**src/rtl/vga_timing_ctrl.sv**
```systemverilog
`default_nettype none
// ============================================================================
// Module   : vga_timing_ctrl
// Brief    : VGA timing generator and pixel output stage. Produces the X/Y
//            coordinate stream for the draw block, delays sync/blank to meet
//            the returned colour, and registers all DAC pins.
// Revision : 1.0 - initial release
// ============================================================================
module vga_timing_ctrl #(
    parameter int   H_VISIBLE    = 640,
    parameter int   H_FRONT      = 16,
    parameter int   H_SYNC       = 96,
    parameter int   H_BACK       = 48,
    parameter int   V_VISIBLE    = 480,
    parameter int   V_FRONT      = 10,
    parameter int   V_SYNC       = 2,
    parameter int   V_BACK       = 33,
    parameter logic SYNC_POL     = 1'b0,
    parameter int   DRAW_LATENCY = 1
) (
    input  logic       iVGA_CLK,
    input  logic       reset,
    input  logic       iRed,
    input  logic       iGreen,
    input  logic       iBlue,
    output logic [9:0] oVGA_X,
    output logic [9:0] oVGA_Y,
    output logic       oRequest,
    output logic       oFrame_Start,
    output logic       oVGA_R,
    output logic       oVGA_G,
    output logic       oVGA_B,
    output logic       oVGA_HS,
    output logic       oVGA_VS,
    output logic       oVGA_BLANK_N
);

    localparam int         C_H_TOTAL  = H_VISIBLE + H_FRONT + H_SYNC + H_BACK;
    localparam int         C_V_TOTAL  = V_VISIBLE + V_FRONT + V_SYNC + V_BACK;
    localparam logic [9:0] C_H_LAST   = 10'(C_H_TOTAL - 1);
    localparam logic [9:0] C_V_LAST   = 10'(C_V_TOTAL - 1);
    localparam logic [9:0] C_H_VIS    = 10'(H_VISIBLE);
    localparam logic [9:0] C_V_VIS    = 10'(V_VISIBLE);
    localparam logic [9:0] C_HS_START = 10'(H_VISIBLE + H_FRONT);
    localparam logic [9:0] C_HS_END   = 10'(H_VISIBLE + H_FRONT + H_SYNC);
    localparam logic [9:0] C_VS_START = 10'(V_VISIBLE + V_FRONT);
    localparam logic [9:0] C_VS_END   = 10'(V_VISIBLE + V_FRONT + V_SYNC);

    logic [9:0] r_h_cnt;
    logic [9:0] r_v_cnt;
    logic       w_vis;
    logic       w_hs_act;
    logic       w_vs_act;
    logic [2:0] w_tap;

    // Delay line element: {vis, hs_act, vs_act}
    logic [2:0] r_dly [DRAW_LATENCY];

    logic r_red;
    logic r_green;
    logic r_blue;
    logic r_blank_n;
    logic r_hs;
    logic r_vs;

    // Raster counters: pixel counter wraps each line, line counter advances at line end
    always_ff @(posedge iVGA_CLK) begin
        if (reset) begin
            r_h_cnt <= 10'd0;
            r_v_cnt <= 10'd0;
        end else if (r_h_cnt == C_H_LAST) begin
            r_h_cnt <= 10'd0;
            r_v_cnt <= (r_v_cnt == C_V_LAST) ? 10'd0 : r_v_cnt + 10'd1;
        end else begin
            r_h_cnt <= r_h_cnt + 10'd1;
        end
    end

    // Coordinate-stage decode straight from the counters
    assign w_vis        = (r_h_cnt < C_H_VIS) && (r_v_cnt < C_V_VIS);
    assign w_hs_act     = (r_h_cnt >= C_HS_START) && (r_h_cnt < C_HS_END);
    assign w_vs_act     = (r_v_cnt >= C_VS_START) && (r_v_cnt < C_VS_END);
    assign oRequest     = w_vis;
    assign oVGA_X       = w_vis ? r_h_cnt : 10'd0;
    assign oVGA_Y       = w_vis ? r_v_cnt : 10'd0;
    assign oFrame_Start = (r_h_cnt == 10'd0) && (r_v_cnt == 10'd0);

    // Delay vis/sync by the draw block latency so they meet the returned colour
    always_ff @(posedge iVGA_CLK) begin
        if (reset) begin
            for (int i = 0; i < DRAW_LATENCY; i++) begin
                r_dly[i] <= 3'b000;
            end
        end else begin
            r_dly[0] <= {w_vis, w_hs_act, w_vs_act};
            for (int i = 1; i < DRAW_LATENCY; i++) begin
                r_dly[i] <= r_dly[i-1];
            end
        end
    end

    assign w_tap = r_dly[DRAW_LATENCY-1];

    // Pin register: blank colour outside the visible area, apply sync polarity
    always_ff @(posedge iVGA_CLK) begin
        if (reset) begin
            r_red     <= 1'b0;
            r_green   <= 1'b0;
            r_blue    <= 1'b0;
            r_blank_n <= 1'b0;
            r_hs      <= ~SYNC_POL;
            r_vs      <= ~SYNC_POL;
        end else begin
            r_red     <= iRed   & w_tap[2];
            r_green   <= iGreen & w_tap[2];
            r_blue    <= iBlue  & w_tap[2];
            r_blank_n <= w_tap[2];
            r_hs      <= w_tap[1] ? SYNC_POL : ~SYNC_POL;
            r_vs      <= w_tap[0] ? SYNC_POL : ~SYNC_POL;
        end
    end

    assign oVGA_R       = r_red;
    assign oVGA_G       = r_green;
    assign oVGA_B       = r_blue;
    assign oVGA_BLANK_N = r_blank_n;
    assign oVGA_HS      = r_hs;
    assign oVGA_VS      = r_vs;

endmodule
`default_nettype wire

```
**config.mk**
```make
export PLATFORM = asap7
export DESIGN_NAME = vga_timing_ctrl
export DESIGN_NICKNAME = d
export VERILOG_FILES = /design/src/rtl/vga_timing_ctrl.sv
export SDC_FILE = /design/constraint.sdc
export NUM_CORES = 1
export LEC_CHECK = 0
export BUFFER_PORTS_ARGS = -buffer_cell BUFx2_ASAP7_75t_R
export CELL_PAD_IN_SITES_DETAIL_PLACEMENT = 1
export CELL_PAD_IN_SITES_GLOBAL_PLACEMENT = 1
export CORE_MARGIN = 2
export CORE_UTILIZATION = 43
export CORNER = TC
export DETAILED_ROUTE_END_ITERATION = 8
export GPL_TIMING_DRIVEN = 0
export PLACE_DENSITY_LB_ADDON = 0.1
export SYNTH_ARGS = -nofsm -noshare
export SYNTH_HDL_FRONTEND = slang
export SYNTH_SLANG_ARGS = --single-unit
export TNS_END_PERCENT = 1
```
**constraint.sdc**
```tcl
# times in ps, capacitances in fF
create_clock -name iVGA_CLK -period 400 [get_ports iVGA_CLK]
set_clock_uncertainty 15 [all_clocks]
set_input_delay 80 -clock iVGA_CLK [delete_from_list [all_inputs] [get_ports iVGA_CLK]]
set_output_delay 80 -clock iVGA_CLK [all_outputs]
set_load 3 [all_outputs]
```
==> qor.yml <==
syn_avg_cell_area_um2: 0.1296
finalWeightedCongestion: 0.5175
dominantRegCellSynth: "DFFHQNx1"
drc_errors: 0
synthArstFlopShare_pct: 0
clkLatencyLatePin_ps: 51
core-area_um2: 47.39
start_util_pct: 45.66
drt_iter0_markers: 42
core.rowCount: 25
crit_path_cell_trace: "BUFx3 > OR4x2 > INVx2 > OR3x2 > BUFx3 > NOR2x1 > BUFx2"
path_max_fanout: 7
wl_m4_um: 31
synth_cells: 167
most_frequent_cells_in_the_layout: "BUFx2, DFFHQNx1, NOR2x1, INVx1, AND3x1"
maxSlewViolCount: 0
num_vias: 1521
worst_ir_drop_vdd_uv: 1825
critical_path_arrival_ps: 288
die-width_um: 11.09
placement.io_buffers: 30
fin_nets: 212
worst_ep_required_time_ps: 305
min_path_type: "in2reg"
crit_path_start_kind: "flop"
synth-adder-area-share_pct: 0
post_synth_instance_area_um2: 21.64
cts_hold_buffers: 0
layout.cell_area.non_filler_um2: 26.59
cts_buffer_depth: 2
n_antenna_cell: 0
drive_above_1_share_pct: 42.79
number_of_max_capacitance_violations_reported: 0
grt_pass1_wl_um: 732
fin_crit_ps: 382.6
viasPerCell: 5.895
post_synth_xor_area_fraction_pct: 3.706
pwr_density_cell_nw_per_um2: 6265
worst_setup_path_end_kind: "output port"
dpl-instance-area_um2: 25.28
routed_wire_length_per_instance_um: 1.767
tightestPinTransition_ps: 61.39
utilization_pct: 56.12
synth_nets: 172
hold_viol_final: 0
numClockSinks: 29
track_usage_pct: 4.643
synth_simple_gate_area_share_pct: 34.84
nFillCells: 360
final_antenna_net_count: 0
critical_path.most_common_cell: "BUFx3"
place.detailed.instances: 247
layout_commonest_cell: "BUFx2"
post_layout_nonfiller_instances: 258
yosysUniqueCellTypes: 31
crit_slowest_cell: "DFFHQNx1"
critical_path.max_stage_delay_ps: 52
run_status: "completed"
worst_setup_margin_ps: 17.44
power_uw: 166.6
globalRouteOverflowTotal: 0
postSynthRegisterBits: 29
p_leak_uw: 0.02816
upper_clock_frequency_limit_mhz: 2614
setup.worst_path.class: "reg2out"
rsz0062_at_grt: "false"
route.m3.wl_um: 225
yosys_warnings: 1
largest_family_of_logic_cells_by_synthesized_area: "simple AND/OR/NAND/NOR gates"
synthesized_area_fraction_occupied_by_ao_oa_aoi_and_oai_cells_pct: 11.32
clock-root-buffer: "BUFx2"
cts_buffers: 5
total_number_of_h_tree_levels: 2
detail_route.first_pass.iterations: 2
slew-limit-headroom_pct: 80.82
die_height_um: 11.09
cts_tree: "done"
synth_sequential_area_ratio_pct: 39.08
place.detailed.hpwl_um: 349.8
setup_viol: 0
ff2ff_setup_slack_ps: 94
via_count_of_the_first_global_routing_pass: 1531
largest_net_degree_at_the_start_of_global_routing: 11
dpl_worst_slack_ps: 43.80
area_delta_synth_final_pct: 22.91
routedLengthm2_um: 182
detail_route.wirelength_um: 456
layout_worst_path_cycle_share_pct: 95.64
worst_setup_hold_path_clk_slew_ps: 28
ios: 33
floorplan.die_area_um2: 123.1
-- layout make-up --
cell class | count | area (um^2) | area share (%)
tie cells | 1 | 0.04374 | 0.1645
multi-input cells | 104 | 10.80 | 40.63
clock buffers | 8 | 0.8456 | 3.180
inverters | 17 | 0.7582 | 2.851
repair buffers | 33 | 2.449 | 9.211
well taps | 50 | 1.458 | 5.482
flip-flops and latches | 29 | 8.471 | 31.85
plain buffers | 16 | 1.764 | 6.634
-- synthesized netlist by cell type (3+ instances only) --
cell type,n,share of area [%]
BUFx3,3,1.2
AND4x1,5,2.4
AND3x1,12,4.9
OR5x1,4,2.2
OA21x2,4,1.9
BUFx6f,4,2.7
OR2x2,6,2.4
AND2x2,8,3.2
OR3x1,8,3.2
NAND2x1,3,1.2
XNOR2x2,3,2.2
BUFx2,8,2.7
DFFHQNx1,29,39
INVx1,17,3.4
NOR2x1,22,8.9
OAI21x1,9,4.9
NOR3x1,3,2.2
-- worst paths after layout --
path | start | endpoint | depth (start not counted)
max | r_v_cnt[6]$_SDFFE_PP0P_ | oVGA_X[8] | 7
min | iRed | oVGA_R$_SDFF_PP0_ | 2
min reg2reg | r_dly[0][2]$_SDFF_PP0_ | oVGA_BLANK_N$_SDFF_PP0_ | 1
max reg2reg | r_h_cnt[4]$_SDFF_PP0_ | r_v_cnt[9]$_SDFFE_PP0P_ | 6
-- state kept, by name, indices dropped and copies added, names as in the netlist --
| register | flops |
|---|---|
| oVGA_B | 1 |
| r_v_cnt | 10 |
| oVGA_R | 1 |
| oVGA_BLANK_N | 1 |
| oVGA_VS | 1 |
| r_h_cnt | 10 |
| r_dly | 3 |
| oVGA_G | 1 |
| oVGA_HS | 1 |
-- kinds of logic after synthesis --
kind of cell              Yosys count
xor gates and xnor gates            5
buffers and inverters              33
other                               1
DFF                                29
AOI/OAI and AO/OA                  20
and+or+nand+nor                    79
-- power breakdown --
part	internal, uW	switching [uW]	total (uW)
combinational	5.92	6.55	12.5
clock	35.9	30.4	66.3
sequential	86.6	1.22	87.8
-- stage by stage --
step	hold WS [ps]	setup TNS, ps
floorplan	37.91	0
global placement	40.25	0
detailed placement	40.43	0
CTS	28.88	-2.205
global route	25.65	0
finish	30.40	0
-- what timing repair did --
item	in CTS	in global routing
endpoints found under the setup margin	20	20
pin swaps	0	1
setup buffers	0	2
gates cloned	0	1
gates resized for setup	6	5
-- critical path: cells and delay by family (launching register included) --
| kind | cells | cell delay (ps) |
|---|---|---|
| flip-flops | 1 | 52 |
| buffers and inverters | 4 | 95 |
| AND/OR/NAND/NOR | 3 | 88 |
-- per-layer routing --
layer | global-route usage [%] | share of wire (%) | vias to the layer above
M3 | 9.014 | 49 | 68
M6 | 0 | 0 | 0
M2 | 9.669 | 40 | 798
M7 | 0 | 0 | -
M4 | 2.414 | 6.8 | 26
M1 | - | - | 629
M5 | 1.475 | 3.7 | 0
Note: power is estimated with default switching activity, not from simulation.
